===== src/rtl/obi_rr_arbiter_if.sv =====
// Bundle of N requester-side req/gnt/rvalid channels plus the single merged downstream channel.
// Modport slave is the arbiter's view; master is the surrounding system (requesters and memory).
interface obi_rr_arbiter_if #(
  parameter int N_PORTS = 2,
  parameter int ADDR_W  = 32,
  parameter int DATA_W  = 32
);
  localparam int BE_W = DATA_W / 8;

  logic [N_PORTS-1:0]        m_req;
  logic [N_PORTS-1:0]        m_we;
  logic [N_PORTS*BE_W-1:0]   m_be;
  logic [N_PORTS*ADDR_W-1:0] m_addr;
  logic [N_PORTS*DATA_W-1:0] m_wdata;
  logic [N_PORTS-1:0]        m_gnt;
  logic [N_PORTS-1:0]        m_rvalid;
  logic [DATA_W-1:0]         m_rdata;

  logic                      s_req;
  logic                      s_we;
  logic [BE_W-1:0]           s_be;
  logic [ADDR_W-1:0]         s_addr;
  logic [DATA_W-1:0]         s_wdata;
  logic                      s_gnt;
  logic                      s_rvalid;
  logic [DATA_W-1:0]         s_rdata;

  modport slave (
    input  m_req, m_we, m_be, m_addr, m_wdata, s_gnt, s_rvalid, s_rdata,
    output m_gnt, m_rvalid, m_rdata, s_req, s_we, s_be, s_addr, s_wdata
  );

  modport master (
    output m_req, m_we, m_be, m_addr, m_wdata, s_gnt, s_rvalid, s_rdata,
    input  m_gnt, m_rvalid, m_rdata, s_req, s_we, s_be, s_addr, s_wdata
  );
endinterface


===== src/rtl/obi_rr_arbiter.sv =====
// N-to-1 req/gnt/rvalid arbiter (round-robin or fixed priority); zero-cycle grant, responses routed in order.
// Backpressure: a stalled request is locked until s_gnt; s_req is withheld while the ID FIFO is full.
module obi_rr_arbiter #(
  parameter int N_PORTS   = 2,
  parameter int ADDR_W    = 32,
  parameter int DATA_W    = 32,
  parameter int MAX_OUTST = 2,
  parameter int MODE      = 0
) (
  input  logic             clk,
  input  logic             res,
  obi_rr_arbiter_if.slave  bus,
  output logic             err
);
  localparam int BE_W = DATA_W / 8;
  localparam int PW   = (N_PORTS > 1) ? $clog2(N_PORTS) : 1;
  localparam int AW   = (MAX_OUTST > 1) ? $clog2(MAX_OUTST) : 1;
  localparam int CW   = $clog2(MAX_OUTST + 1);

  logic [PW-1:0] rr_ptr;
  logic [PW-1:0] sel_q;
  logic          lock;
  logic [PW-1:0] sel_c;
  logic [PW-1:0] sel;

  logic [PW-1:0] id_mem [MAX_OUTST];
  logic [AW-1:0] wr_ptr;
  logic [AW-1:0] rd_ptr;
  logic [CW-1:0] count;
  logic          full;
  logic          empty;
  logic [PW-1:0] head;

  logic          s_req_c;
  logic          hs;
  logic          pop;
  logic          rsp_ok;

  function automatic logic [PW-1:0] rr_pick(input logic [N_PORTS-1:0] r, input logic [PW-1:0] p);
    logic [PW-1:0] idx;
    rr_pick = '0;
    // Walk backwards so the port closest to the pointer is the last one kept.
    for (int k = N_PORTS - 1; k >= 0; k--) begin
      idx = PW'((int'(p) + k) % N_PORTS);
      if (r[idx]) rr_pick = idx;
    end
  endfunction

  function automatic logic [PW-1:0] fp_pick(input logic [N_PORTS-1:0] r);
    fp_pick = '0;
    for (int k = N_PORTS - 1; k >= 0; k--) begin
      if (r[PW'(k)]) fp_pick = PW'(k);
    end
  endfunction

  function automatic logic [AW-1:0] ptr_inc(input logic [AW-1:0] p);
    ptr_inc = (p == AW'(MAX_OUTST - 1)) ? '0 : p + 1'b1;
  endfunction

  always_comb begin
    sel_c = (MODE == 0) ? rr_pick(bus.m_req, rr_ptr) : fp_pick(bus.m_req);
  end

  assign sel     = lock ? sel_q : sel_c;
  assign full    = (count == CW'(MAX_OUTST));
  assign empty   = (count == '0);
  assign head    = id_mem[rd_ptr];

  // Full gating deliberately ignores a same-cycle pop to keep the grant path short.
  assign s_req_c = res && (|bus.m_req) && !full;
  assign hs      = s_req_c && bus.s_gnt;
  assign pop     = bus.s_rvalid && !empty;
  assign rsp_ok  = res && pop;

  assign bus.s_req   = s_req_c;
  assign bus.m_rdata = bus.s_rdata;

  always_comb begin
    bus.s_we    = bus.m_we[0];
    bus.s_be    = bus.m_be[BE_W-1:0];
    bus.s_addr  = bus.m_addr[ADDR_W-1:0];
    bus.s_wdata = bus.m_wdata[DATA_W-1:0];
    if (s_req_c) begin
      bus.s_we    = bus.m_we[sel];
      bus.s_be    = bus.m_be[int'(sel)*BE_W +: BE_W];
      bus.s_addr  = bus.m_addr[int'(sel)*ADDR_W +: ADDR_W];
      bus.s_wdata = bus.m_wdata[int'(sel)*DATA_W +: DATA_W];
    end
  end

  always_comb begin
    bus.m_gnt    = '0;
    bus.m_rvalid = '0;
    for (int i = 0; i < N_PORTS; i++) begin
      bus.m_gnt[i]    = hs && (sel == PW'(i));
      bus.m_rvalid[i] = rsp_ok && (head == PW'(i));
    end
  end

  always_ff @(posedge clk or negedge res) begin
    if (!res) begin
      rr_ptr <= '0;
      sel_q  <= '0;
      lock   <= 1'b0;
      wr_ptr <= '0;
      rd_ptr <= '0;
      count  <= '0;
      err    <= 1'b0;
    end else begin
      // Hold the stalled choice so downstream address/data stay stable until granted.
      if (hs) begin
        lock <= 1'b0;
        if (MODE == 0) begin
          rr_ptr <= (sel == PW'(N_PORTS - 1)) ? '0 : sel + 1'b1;
        end
      end else if (s_req_c) begin
        lock  <= 1'b1;
        sel_q <= sel;
      end

      if (hs)  wr_ptr <= ptr_inc(wr_ptr);
      if (pop) rd_ptr <= ptr_inc(rd_ptr);

      case ({hs, pop})
        2'b10:   count <= count + 1'b1;
        2'b01:   count <= count - 1'b1;
        default: count <= count;
      endcase

      if (bus.s_rvalid && empty) err <= 1'b1;
    end
  end

  always_ff @(posedge clk) begin
    if (hs) id_mem[wr_ptr] <= sel;
  end
endmodule


===== src/flat_wrapper.sv =====
// flat-port wrapper written by rule: the top's interface ports become plain ports
module obi_rr_arbiter_flat 
#(
  parameter int N_PORTS   = 2,
  parameter int ADDR_W    = 32,
  parameter int DATA_W    = 32,
  parameter int MAX_OUTST = 2,
  parameter int MODE      = 0
)
  (clk, res, err, bus_m_req, bus_m_we, bus_m_be, bus_m_addr, bus_m_wdata, bus_s_gnt, bus_s_rvalid, bus_s_rdata, bus_m_gnt, bus_m_rvalid, bus_m_rdata, bus_s_req, bus_s_we, bus_s_be, bus_s_addr, bus_s_wdata);
  obi_rr_arbiter_if #(.N_PORTS(N_PORTS), .ADDR_W(ADDR_W), .DATA_W(DATA_W)) bus_i ();
  input  logic clk;
  input  logic res;
  output logic err;
  input wire logic [$bits(bus_i.m_req)-1:0] bus_m_req;
  input wire logic [$bits(bus_i.m_we)-1:0] bus_m_we;
  input wire logic [$bits(bus_i.m_be)-1:0] bus_m_be;
  input wire logic [$bits(bus_i.m_addr)-1:0] bus_m_addr;
  input wire logic [$bits(bus_i.m_wdata)-1:0] bus_m_wdata;
  input wire logic [$bits(bus_i.s_gnt)-1:0] bus_s_gnt;
  input wire logic [$bits(bus_i.s_rvalid)-1:0] bus_s_rvalid;
  input wire logic [$bits(bus_i.s_rdata)-1:0] bus_s_rdata;
  output wire logic [$bits(bus_i.m_gnt)-1:0] bus_m_gnt;
  output wire logic [$bits(bus_i.m_rvalid)-1:0] bus_m_rvalid;
  output wire logic [$bits(bus_i.m_rdata)-1:0] bus_m_rdata;
  output wire logic [$bits(bus_i.s_req)-1:0] bus_s_req;
  output wire logic [$bits(bus_i.s_we)-1:0] bus_s_we;
  output wire logic [$bits(bus_i.s_be)-1:0] bus_s_be;
  output wire logic [$bits(bus_i.s_addr)-1:0] bus_s_addr;
  output wire logic [$bits(bus_i.s_wdata)-1:0] bus_s_wdata;
  assign bus_i.m_req = bus_m_req;
  assign bus_i.m_we = bus_m_we;
  assign bus_i.m_be = bus_m_be;
  assign bus_i.m_addr = bus_m_addr;
  assign bus_i.m_wdata = bus_m_wdata;
  assign bus_i.s_gnt = bus_s_gnt;
  assign bus_i.s_rvalid = bus_s_rvalid;
  assign bus_i.s_rdata = bus_s_rdata;
  assign bus_m_gnt = bus_i.m_gnt;
  assign bus_m_rvalid = bus_i.m_rvalid;
  assign bus_m_rdata = bus_i.m_rdata;
  assign bus_s_req = bus_i.s_req;
  assign bus_s_we = bus_i.s_we;
  assign bus_s_be = bus_i.s_be;
  assign bus_s_addr = bus_i.s_addr;
  assign bus_s_wdata = bus_i.s_wdata;
  obi_rr_arbiter #(.N_PORTS(N_PORTS), .ADDR_W(ADDR_W), .DATA_W(DATA_W), .MAX_OUTST(MAX_OUTST), .MODE(MODE)) u_core (.clk(clk), .res(res), .bus(bus_i), .err(err));
endmodule

===== config.mk =====
export PLATFORM = ihp-sg13g2
export DESIGN_NAME = obi_rr_arbiter_flat
export DESIGN_NICKNAME = d
export VERILOG_FILES = /design/src/rtl/obi_rr_arbiter_if.sv /design/src/rtl/obi_rr_arbiter.sv /design/src/flat_wrapper.sv
export SDC_FILE = /design/constraint.sdc
export NUM_CORES = 1
export LEC_CHECK = 0
export BUFFER_PORTS_ARGS = -buffer_cell sg13g2_buf_2
export CAP_MARGIN = 0
export CORE_AREA = 20 20 124 107
export CTS_CLUSTER_DIAMETER = 200
export DETAILED_ROUTE_END_ITERATION = 10
export DIE_AREA = 0 0 144 127
export PLACE_DENSITY = 0.81
export SETUP_SLACK_MARGIN = 0.5
export SYNTH_ARGS = -nofsm -noshare
export SYNTH_HDL_FRONTEND = slang
export SYNTH_SLANG_ARGS = --single-unit

===== constraint.sdc =====
create_clock -name clk -period 1.3 [get_ports clk]
set_clock_uncertainty 0.15 [all_clocks]
set_input_delay 0.13 -clock clk [delete_from_list [all_inputs] [get_ports clk]]
set_output_delay 0.13 -clock clk [all_outputs]
set_load 0.01 [all_outputs]

After elaboration in Yosys (flattened, before gate mapping) --
Memories as Yosys holds them, arrays and structs flattened. Index checks and enable logic that the tools add are counted.
Cells by class: $add $sub $neg 6, order comparisons 3, equality and inequality tests 3, shift operators 3, muxes and demuxes 21, bitwise gates (word level) 3, reduce and logical (&&, ||, !) cells 17
Operators with widths (number):
- variable part select 64 x 7 -> 32 bit | 2
- 2-to-1 mux 32 bit | 2
- 2-to-1 mux 1 bit | 17
- logical AND 1 bit | 10
- variable part select 8 x 4 -> 4 bit | 1
- less-than comparator 1 x 2 -> 1 bit, second input constant | 3
- adder 1 bit, second input constant | 4
- equality test 2 bit, second input constant | 2
- 2-to-1 mux 4 bit | 1
- one-hot mux 2 bit (2 select lines) | 1
- nonzero test 2 bit | 2
- NOT 1 bit | 3
- adder 2 x 1 -> 2 bit, second input constant | 1
- equality test 2 x 1 -> 1 bit, second input constant | 1
- logical NOT 1 bit | 2
- logical NOT 2 bit | 1
- AND reduction 2 bit | 1
- OR reduction 2 bit | 1
- subtractor 2 x 1 -> 2 bit, second input constant | 1
Word-level totals: register bits 8, RAM bits 2, input port bits 176, output and inout port bits 107, logic and storage cells 64, memories kept 1
Memories:
- u_core.id_mem | words 2, bits a word 1, rd ports 1, clocked after Yosys merged registers in 0, wr ports 1, line obi_rr_arbiter.sv:26 | logic [PW-1:0] id_mem [MAX_OUTST];

Logic depth before layout (Yosys ltp) --
Gate-level depths: netlist of the first run.
depth in word-level cells 9, gate-level depth with buffers 7, depth with buffers taken out 4

Worst setup path after synthesis of the first run --
OpenSTA, ideal clock, no wires.
kind register to output, from register u_core.count[1], to output bus_s_addr[0], data arrival time 0.935 ns, data required time 1.020 ns, path slack 0.085 ns, cell stages (with the launch flop) 8, buffers on the path 3, path through dfrbpq_1 nor2b_1 nor2_2 nand2_1 buf_4 buf_8 buf_16 mux2_1
Between the ends: cells in the longest elaborated chain, start to end 4
Ends and longest elaborated chain:
- from (decl) | line obi_rr_arbiter.sv:29 | logic [CW-1:0] count;
- from (signal assigned) | line obi_rr_arbiter.sv:125 | 2'b10: count <= count + 1'b1;
- from (signal assigned) | line obi_rr_arbiter.sv:126 | 2'b01: count <= count - 1'b1;
- from (signal assigned) | line obi_rr_arbiter.sv:127 | default: count <= count;
- equality test 2 bit | line obi_rr_arbiter.sv:65 | assign full = (count == CW'(MAX_OUTST));
- logical NOT 1 bit | line obi_rr_arbiter.sv:70 | assign s_req_c = res && (|bus.m_req) && !full;
- logical AND 1 bit | line obi_rr_arbiter.sv:70
- via bus_s_req | line flat_wrapper.sv:26 | output wire logic [$bits(bus_i.s_req)-1:0] bus_s_req;
- 2-to-1 mux 32 bit | line obi_rr_arbiter.sv:83 | if (s_req_c) begin
- to (decl) | line flat_wrapper.sv:29 | output wire logic [$bits(bus_i.s_addr)-1:0] bus_s_addr;
The timed path passes the listed nets, and every way through them passes these cells.

Worst setup path after layout of the first run --
from register u_core.lock, to output bus_s_wdata[17]
Between the ends: cells in the longest elaborated chain, start to end 3
Ends and longest elaborated chain:
- from (decl) | line obi_rr_arbiter.sv:22 | logic lock;
- from (signal assigned) | line obi_rr_arbiter.sv:104 | lock <= 1'b0;
- from (signal assigned) | line obi_rr_arbiter.sv:112 | lock <= 1'b0;
- from (signal assigned) | line obi_rr_arbiter.sv:117 | lock <= 1'b1;
- 2-to-1 mux 1 bit | line obi_rr_arbiter.sv:64 | assign sel = lock ? sel_q : sel_c;
- variable part select 64 x 7 -> 32 bit | line obi_rr_arbiter.sv:87 | bus.s_wdata = bus.m_wdata[int'(sel)*DATA_W +: DATA_W];
- 2-to-1 mux 32 bit | line obi_rr_arbiter.sv:83
- to (decl) | line flat_wrapper.sv:30 | output wire logic [$bits(bus_i.s_wdata)-1:0] bus_s_wdata;
Every way passes these cells.

==> results of run 1 <==
-- final timing paths --
| check | from | end | depth (start not counted) |
|---|---|---|---|
| max | u_core.lock | bus_s_wdata[17] | 8 |
| max reg2reg | u_core.rr_ptr | u_core.sel_q | 11 |
| min reg2reg | u_core.err | u_core.err | 1 |
| max in group asynchronous | res | u_core.rd_ptr | 3 |
| min | bus_s_rvalid | u_core.err | 2 |
| min in group asynchronous | res | u_core.lock | 3 |
-- worst reg2reg max path, delay by kind of cell, from the launching register on --
kind / cells / stage delay (ps)
flip-flops: 1 / 200
AO/OA/AOI/OAI: 1 / 110
multiplexers: 1 / 110
AND/OR/NAND/NOR: 1 / 90
buffers and inverters: 8 / 550
-- cells by family after synthesis --
family	Yosys count
AO/OA/AOI/OAI	8
other	1
flip-flops	10
multiplexers	73
XOR/XNOR	4
AND/OR/NAND/NOR	20
buffers and inverters	43
-- registers in the layout (all words and copies together), names as in the netlist --
signal         cells
u_core.count       2
u_core.id_mem      2
u_core.err         1
u_core.lock        1
u_core.rd_ptr      1
u_core.rr_ptr      1
u_core.sel_q       1
u_core.wr_ptr      1
-- cell usage after synthesis --
master	n
mux2_1	73
buf_4	6
a21oi_1	1
dfrbpq_1	10
buf_16	1
inv_1	2
nor2b_1	5
nand3b_1	1
nand3_1	2
or3_1	2
nor2_1	5
buf_8	1
buf_1	33
a21o_1	2
tiehi	1
o21ai_1	5
nand2_1	3
xnor2_1	4
nand2b_1	1
nor2_2	1
-- layer usage --
layer | vias to the layer above | routed length (um)
Metal5 | - | 0
Metal4 | 0 | 211
Metal3 | 38 | 6290
Metal2 | 914 | 7060
Metal1 | 974 | -
-- placed cells by master, fill, tap and decap left out, drive strengths merged --
cell / count
nand2b: 1
a21oi: 1
nand3: 2
dfrbpq: 10
nor2b: 5
nand2: 3
nand3b: 1
nor2: 6
or3: 2
mux2: 73
dlygate4sd3: 1
tiehi: 2
a21o: 2
buf: 262
xnor2: 4
o21ai: 5
inv: 2
-- metrics by stage --
stage,instance area [um2],utilization [%]
floorplan,2580,-
global placement,4340,50.4
detailed placement,4340,50.4
CTS,4750,55.1
global route,4880,56.6
finish,4880,56.6
-- final cells by class --
cell class	count	area, um2
fillers	491	3740
repair buffers	259	2640
multi-input cells	105	1670
flip-flops and latches	10	495
clock buffers	4	50.8
tie cells	2	14.5
inverters	2	10.9
-- report_power, final --
part           internal (mW)  switching (mW)  total, mW
Sequential             0.586          0.0582      0.644
Combinational           1.07           0.596       1.67
Clock                 0.0933          0.0699      0.163
Total                   1.75           0.724       2.47
-- timing repair --
item | in CTS | in global routing
pin swaps | 11 | 6
setup buffers | 16 | 4
setup endpoints to repair | 83 | 84
hold endpoints to repair | 1 | 0
gates resized for setup | 32 | 14
hold buffers | 1 | 0
==> qor.txt, run 1 <==
Run status -> finished with violations
Violated checks -> negative setup slack
Area delta synth->final -> 91.7%
Layout Cells excl Fill -> 382
GR Metal3 Demand/Resource -> 16.1%
Post-Syn Area per Cell -> 16.0 um2
Worst Path Required -> 1020 ps
Cell taking the most area after synthesis -> mux2_1
Tap cells -> 0
Global-route Metal2 utilization -> 21.8%
1st-pass router iterations -> 4
Worst-margin pin slew -> 235 ps
Initial Util -> 29.5%
CP cell instances -> nand2b_1 -> o21ai_1 -> nand2_2 -> buf_2 -> buf_8 -> buf_8 -> mux2_1 -> buf_2
Compound-cell area share of the yosys netlist -> 3.14%
Part of the cycle the worst path needs -> 110%
Vias in the first global route -> 2157
Critical Path End Type -> output port
H-tree depth -> 1
Setup tns final -> -7560 ps
Post-synth cell types -> 20
VDD IR max -> 0.00591 V
Seq/Total Area, Yosys -> 19.2%
Post-Syn Area -> 0.00255 mm2
WS Path Type -> flop to output port
Cells after Synth -> 159
Static leakage -> 281 nW
Total GRT Usage -> 9.36%
Pwr Total -> 2.47 mW
Pre-CTS WS -> -43.3 ps
First-pass GRT wire length -> 18.1 mm
RSZ-0062 raised after global routing -> yes
Pwr dens -> 507 mW/mm2
Placed wire-length estimate -> 12.0 mm
Crit path time final -> 1440 ps
Worst EP arrival -> 1160 ps
Core Region -> 0.00862 mm2
Final wirelength -> 13.6 mm
Worst setup SP type -> flop
DP Cell Count -> 357
Die H -> 127 um
Die Wd -> 144 um
Maxcap violations -> 0
Clk buf depth -> 2
Clk slew on worst S/H paths -> 40 ps
Xor and xnor fraction of the mapped netlist area -> 2.28%
Cts bufs inserted -> 3
# rows -> 22
Starting DRT DRC Count -> 97
Nets -> 559
DRC viols -> 0
CTS root buf -> buf_4
Slowest cell on the critical path -> dfrbpq_2
Synth area leaders -> mux2_1 52%, dfrbpq_1 19%, buf_1 9.4%
Share of the synthesized area in the top cell type -> 52.0%
Sinks on Clock Net -> 10
Port-buffer cells -> 218
# IOs -> 283
Crit path max-delay family -> buffers and inverters
Hold Slack -> 38.9 ps
Skew-Pair Late Insertion Delay -> 170 ps
Die ar. -> 0.0183 mm2
Worst path bufs/invs -> 4
Metal4 usage -> 0.288%
Drt via density -> 5.04
CTS tree -> done
Routability Congestion -> 0.718
Hold Path Class -> primary input to flop
Main combinational cell family by area after synthesis -> multiplexers
Via count -> 1926
CP max FO -> 6
Yosys warnings -> 1
Largest net degree at the start of global routing -> 9
Routed len/inst -> 35.5 um
Fin. Hold Viols -> 0
Final setup margin -> -136 ps
Fraction of synthesized area in multiplexers -> 52.0%
Max stage delay on crit path -> 200 ps
Layout cell share with drive strength beyond 1 -> 68.6%
Max frequency -> 696 MHz
Post-route antenna net violation count -> 0
Max-slew headroom -> 90.6%
GR peak layer -> Metal2
Number of max-fanout violations in the final report -> 0
Post-synthesis simple-gate area fraction -> 7.06%
Initial antenna violation count -> 0
ANT cells -> 0
Flops & latches, synth -> 10
Pins Over Slew Limit -> 0
Final setup vio count -> 73
Worst reg2reg setup slack -> -30 ps
Global route overflow -> 0
Power figures use the tool's default switching activity.
==> inputs of run 2 (changes only) <==
- CAP_MARGIN: 0 -> 10
- CORE_AREA: 20 20 124 107 -> 35 35 139 122
- DIE_AREA: 0 0 144 127 -> 0 0 174 157
- RECOVER_POWER: unset -> 25
==> run 2 against run 1 <==
  * The run still ends with negative setup slack unresolved
  * Global-route usage down 1.8 points
  * Final area up 7.9%
  * Die area increased by 49%
  * Critical path depth unchanged
  * Worst hold slack worse by 4.2 ps
  * Core utilization grew 4.5 points
  * Critical path type unchanged
==> qor.txt, run 2 (synthesis results as in run 1) <==
Final setup margin -> -200 ps (was -136 ps)
Via count -> 1959 (was 1926)
Setup tns final -> -10810 ps (was -7560 ps)
Metal3 wire length -> 8.15 mm (was 6.29 mm)
Placed wire-length estimate -> 14.8 mm (was 12.0 mm)
ANT cells -> 0 (unchanged)
Total GRT Usage -> 7.58% (was 9.36%)
Routed len/inst -> 43.6 um (was 35.5 um)
WS Path Type -> flop to output port (unchanged)
Largest net degree at the start of global routing -> 9 (unchanged)
WL Metal4 -> 289 um (was 211 um)
Die ar. -> 0.0273 mm2 (was 0.0183 mm2)
Die H -> 157 um (was 127 um)
Initial antenna violation count -> 0 (unchanged)
Fillers -> 455 (was 491)
Reg2reg path depth -> 8 (was 11)
DRC viols -> 0 (unchanged)
Core Region -> 0.00862 mm2 (unchanged)
DP Cell Count -> 357 (unchanged)
Static leakage -> 268 nW (was 281 nW)
Pre-CTS WS -> -44.7 ps (was -43.3 ps)
Pins Over Slew Limit -> 0 (unchanged)
Worst setup SP type -> flop (unchanged)
Part of the cycle the worst path needs -> 115% (was 110%)
P_sw -> 0.752 mW (was 0.724 mW)
Combinational power share -> 69.7% (was 67.3%)
Pwr dens -> 493 mW/mm2 (was 507 mW/mm2)
CTS root buf -> buf_4 (unchanged)
Violated checks -> negative setup slack (unchanged)
1st-pass router iterations -> 4 (unchanged)
Nets -> 565 (was 559)
Uppermost layer routed -> Metal5 (was Metal4)
H-tree depth -> 1 (unchanged)
RSZ-0062 raised after global routing -> yes (unchanged)
Sinks on Clock Net -> 10 (unchanged)
Cts bufs inserted -> 3 (unchanged)
Worst EP arrival -> 1220 ps (was 1160 ps)
# IOs -> 283 (unchanged)
Maxcap violations -> 0 (unchanged)
CTS tree -> done (unchanged)
Starting DRT DRC Count -> 91 (was 97)
Max-slew headroom -> 90.7% (was 90.6%)
Clk slew on worst S/H paths -> 40 ps (about the same)
Run status -> finished with violations (unchanged)
CP max FO -> 7 (was 6)
Vias in the first global route -> 2077 (was 2157)
Hold Slack -> 34.6 ps (was 38.9 ps)
Drt via density -> 5.06 (was 5.04)
VDD IR max -> 0.00833 V (was 0.00591 V)
Hold Path Class -> primary input to flop (unchanged)
Max frequency -> 667 MHz (was 696 MHz)
Wire length on Metal2 -> 8.44 mm (was 7.06 mm)
Top Registers -> u_core.count x2, u_core.id_mem x2 (unchanged)
Initial Util -> 29.5% (unchanged)
Critical Path End Type -> output port (unchanged)
# rows -> 22 (unchanged)
Die Wd -> 174 um (was 144 um)
Commonest non-fill, non-tap cell in the layout -> buf_2 (unchanged)
First-pass GRT wire length -> 21.0 mm (was 18.1 mm)
Worst-margin pin slew -> 232 ps (was 235 ps)
Global route overflow -> 0 (unchanged)
Final wirelength -> 16.9 mm (was 13.6 mm)
Tap cells -> 0 (unchanged)
Hold Path Cell Cnt -> 2 (unchanged)
Routability Congestion -> 0.678 (was 0.718)
Switching share of power -> 29.0% (was 29.3%)
Clk buf depth -> 2 (unchanged)
Port-buffer cells -> 218 (unchanged)
Layout Cells excl Fill -> 387 (was 382)
Part of the power in the clock network -> 5.8% (was 6.6%)
P_int -> 1.84 mW (was 1.75 mW)
Number of max-fanout violations in the final report -> 0 (unchanged)
Worst reg2reg setup slack -> 140 ps (was -30 ps)
Skew-Pair Late Insertion Delay -> 170 ps (about the same)
Reg power frac -> 24.5% (was 26.1%)
Post-route antenna net violation count -> 0 (unchanged)
Final setup vio count -> 69 (was 73)
Crit path time final -> 1500 ps (was 1440 ps)
Pwr Total -> 2.60 mW (was 2.47 mW)
Worst Path Required -> 1020 ps (about the same)
Fin. Hold Viols -> 0 (unchanged)
Most frequent cells in the layout -> 217 x buf_2, 73 x mux2_1, 19 x buf_8, 16 x buf_1, 10 x buf_16 (was 224 x buf_2, 73 x mux2_1, 16 x buf_8, 12 x buf_1, 9 x buf_4)
Layout cell share with drive strength beyond 1 -> 67.7% (was 68.6%)
Area delta synth->final -> 107% (was 91.7%)
[run 2: cell type report]
| class | instances | area (um2) | area share (%) |
|---|---|---|---|
| clock buffer | 3 | 43.5 | 0.827 |
| inverter | 2 | 10.9 | 0.207 |
| multi-input combinational | 105 | 1670 | 31.7 |
| sequential | 10 | 494 | 9.37 |
| tie | 2 | 14.5 | 0.276 |
| timing repair buffer | 265 | 3030 | 57.6 |
[run 2: path summary, 6_finish.rpt]
| check | start | to |
|---|---|---|
| worst max-delay path | u_core.lock | bus_s_wdata[25] |
| worst min-delay path | bus_s_rvalid | u_core.err |
| worst max register to register | u_core.lock | u_core.rr_ptr |
| worst min register to register | u_core.rd_ptr | u_core.rd_ptr |
| max in group asynchronous | res | u_core.rd_ptr |
| min in group asynchronous | res | u_core.count[1] |
[run 2: what timing repair did]
action                                 in CTS  in global routing
setup endpoints to repair                  83                 83
setup buffers                              15                 11
endpoints found under the hold margin       1                  0
hold buffers                                1                  0
pin swaps                                   6                  4
resized for setup                          38                 21
[run 2: power by group through the flow]
stage          combinational [mW]  sequential [mW]  clock [mW]
6_report                     1.81            0.635       0.150
3_3_place_gp                 1.25            0.639           0
3_5_place_dp                 1.28            0.641           0
2_1_floorplan               0.750            0.636           0
4_1_cts                      1.62            0.636       0.150
5_1_grt                      1.90            0.645       0.159
[run 2: stage by stage]
step	cell area, um2	util, %
3_3_place_gp	4410	51.1
5_1_grt	5270	61.1
3_5_place_dp	4410	51.1
4_1_cts	5000	58.0
6_report	5270	61.1
2_1_floorplan	2580	-
[run 2: critical path: stages (launching register included)]
cell      delay (ps)
dfrbpq_1         180
nand2b_1          90
o21ai_1          160
nand2_2          100
buf_8            120
buf_16            90
buf_16            70
mux2_1           150
buf_2            100
[run 2: per-layer routing]
metal,track usage (%),vias up
Metal1,-,991
Metal2,16.9,932
Metal4,0.294,2
Metal3,13.6,34
Metal5,0,-
==> inputs of run 3 (changes only) <==
- MAX_ROUTING_LAYER: unset -> Metal4
==> run 3 against run 2 <==
  * The flow still finishes with violations (negative setup slack)
  * Sequential share of layout area stayed put
  * Wire length rose by 0.43%
  * Non-clock buffer count stayed put
  * Critical path type unchanged
  * Largest cell class unchanged
==> qor.txt, run 3 (synthesis results as in run 1) <==
Largest net degree at the start of global routing -> 9 (unchanged)
Pwr dens -> 494 mW/mm2 (was 493 mW/mm2)
Die Wd -> 174 um (unchanged)
Crit path time final -> 1490 ps (was 1500 ps)
Tap cells -> 0 (unchanged)
Global route overflow -> 0 (unchanged)
Worst setup SP type -> flop (unchanged)
# IOs -> 283 (unchanged)
Final instance area -> 0.00527 mm2 (unchanged)
Area after DPL -> 0.00441 mm2 (unchanged)
DRC viols -> 0 (unchanged)
Via count -> 1987 (was 1959)
Clk buf depth -> 2 (unchanged)
Worst-margin pin slew -> 233 ps (was 232 ps)
Initial antenna violation count -> 0 (unchanged)
Fin. Hold Viols -> 0 (unchanged)
Area delta synth->final -> 107% (unchanged)
Port-buffer cells -> 218 (unchanged)
Vias in the first global route -> 2087 (was 2077)
Max frequency -> 671 MHz (was 667 MHz)
Reg2reg path depth -> 8 (unchanged)
Starting DRT DRC Count -> 120 (was 91)
Run status -> finished with violations (unchanged)
Placed wire-length estimate -> 14.8 mm (unchanged)
Final setup margin -> -191 ps (was -200 ps)
1st-pass router iterations -> 4 (unchanged)
WS Path Type -> flop to output port (unchanged)
Layout cell share with drive strength beyond 1 -> 67.7% (unchanged)
# rows -> 22 (unchanged)
CTS root buf -> buf_4 (unchanged)
Pins Over Slew Limit -> 0 (unchanged)
Final wirelength -> 17.0 mm (was 16.9 mm)
Static leakage -> 268 nW (unchanged)
Cts bufs inserted -> 3 (unchanged)
H-tree depth -> 1 (unchanged)
First-pass GRT wire length -> 21.1 mm (was 21.0 mm)
Part of the cycle the worst path needs -> 115% (about the same)
Most frequent cells in the layout -> 217 x buf_2, 73 x mux2_1, 19 x buf_8, 16 x buf_1, 10 x buf_16 (unchanged)
ANT cells -> 0 (unchanged)
Hold Path Class -> primary input to flop (unchanged)
RSZ-0062 raised after global routing -> yes (unchanged)
Maxcap violations -> 0 (unchanged)
Setup tns final -> -10450 ps (was -10810 ps)
Skew-Pair Late Insertion Delay -> 170 ps (about the same)
Worst EP arrival -> 1210 ps (was 1220 ps)
Commonest non-fill, non-tap cell in the layout -> buf_2 (unchanged)
Sinks on Clock Net -> 10 (unchanged)
Die ar. -> 0.0273 mm2 (unchanged)
CTS tree -> done (unchanged)
VDD IR max -> 0.00749 V (was 0.00833 V)
Core Region -> 0.00862 mm2 (unchanged)
CP max FO -> 7 (unchanged)
Nets -> 565 (unchanged)
Number of max-fanout violations in the final report -> 0 (unchanged)
Final setup vio count -> 69 (unchanged)
Worst Path Required -> 1020 ps (about the same)
Hold Path Cell Cnt -> 2 (unchanged)
Total GRT Usage -> 10.5% (was 7.58%)
Drt via density -> 5.13 (was 5.06)
Critical Path End Type -> output port (unchanged)
Violated checks -> negative setup slack (unchanged)
Post-route antenna net violation count -> 0 (unchanged)
Die H -> 157 um (unchanged)
Routability Congestion -> 0.860 (was 0.678)
Max-slew headroom -> 90.7% (about the same)
Routed len/inst -> 43.8 um (was 43.6 um)
Top Registers -> u_core.count x2, u_core.id_mem x2 (unchanged)
Initial Util -> 29.5% (unchanged)
Clk slew on worst S/H paths -> 40 ps (about the same)
## run 3: cell counts in the layout (fill, tap and decap cells not counted)
Identical to the previous run, type by type.
## run 3: report_power, final
part           switching (mW)  internal, mW  total, mW
combinational           0.638          1.17       1.81
sequential             0.0530         0.585      0.638
clock                  0.0649        0.0846      0.150
total                   0.756          1.84       2.60
## run 3: per-stage QoR
step,instances,setup WS (ps),total power [mW],hold WS [ps],utilization (%)
CTS,376,-162,2.41,26.7,58.0
finish,387,-191,2.60,36.0,61.1
detailed placement,357,-44.7,1.92,110,51.1
global route,387,-248,2.71,36.5,61.1
global placement,357,16.8,1.89,110,51.1
floorplan,160,90.0,1.39,61.4,-
## run 3: layout make-up
class	instances	area [um2]
Sequential cell	10	494
Tie cell	2	14.5
Multi-Input combinational cell	105	1670
Clock buffer	3	43.5
Fill cell	455	3360
Timing Repair Buffer	265	3030
Inverter	2	10.9
## run 3: timing repair
action                                 CTS  global route
endpoints found under the hold margin    1             0
gates resized for setup                 38            21
setup buffers                           15            11
pin swaps                                6             4
setup endpoints to repair               83            83
hold buffers                             1             0
## run 3: metal layers
metal | up-vias | track usage [%] | wire length, um
Metal5 | - | - | 0
Metal3 | 42 | 13.5 | 8150
Metal2 | 953 | 16.9 | 8520
Metal1 | 992 | - | -
Metal4 | 0 | 0.294 | 286
## run 3: final timing paths
| path | startpoint | to | slack, ps |
|---|---|---|---|
| min in group asynchronous | res | u_core.count[1] | 260 |
| worst min-delay path | bus_s_rvalid | u_core.err | 40 |
| worst min register to register | u_core.rd_ptr | u_core.rd_ptr | 140 |
| max in group asynchronous | res | u_core.rd_ptr | 710 |
| worst max-delay path | u_core.lock | bus_s_wdata[25] | -190 |
| worst max register to register | u_core.lock | u_core.rr_ptr | 150 |
## run 3: worst max-delay path: stages, from the launching register on
cell	delay, ps
dfrbpq_1	180
nand2b_1	90
o21ai_1	160
nand2_2	100
buf_8	120
buf_16	90
buf_16	70
mux2_1	140
buf_2	90
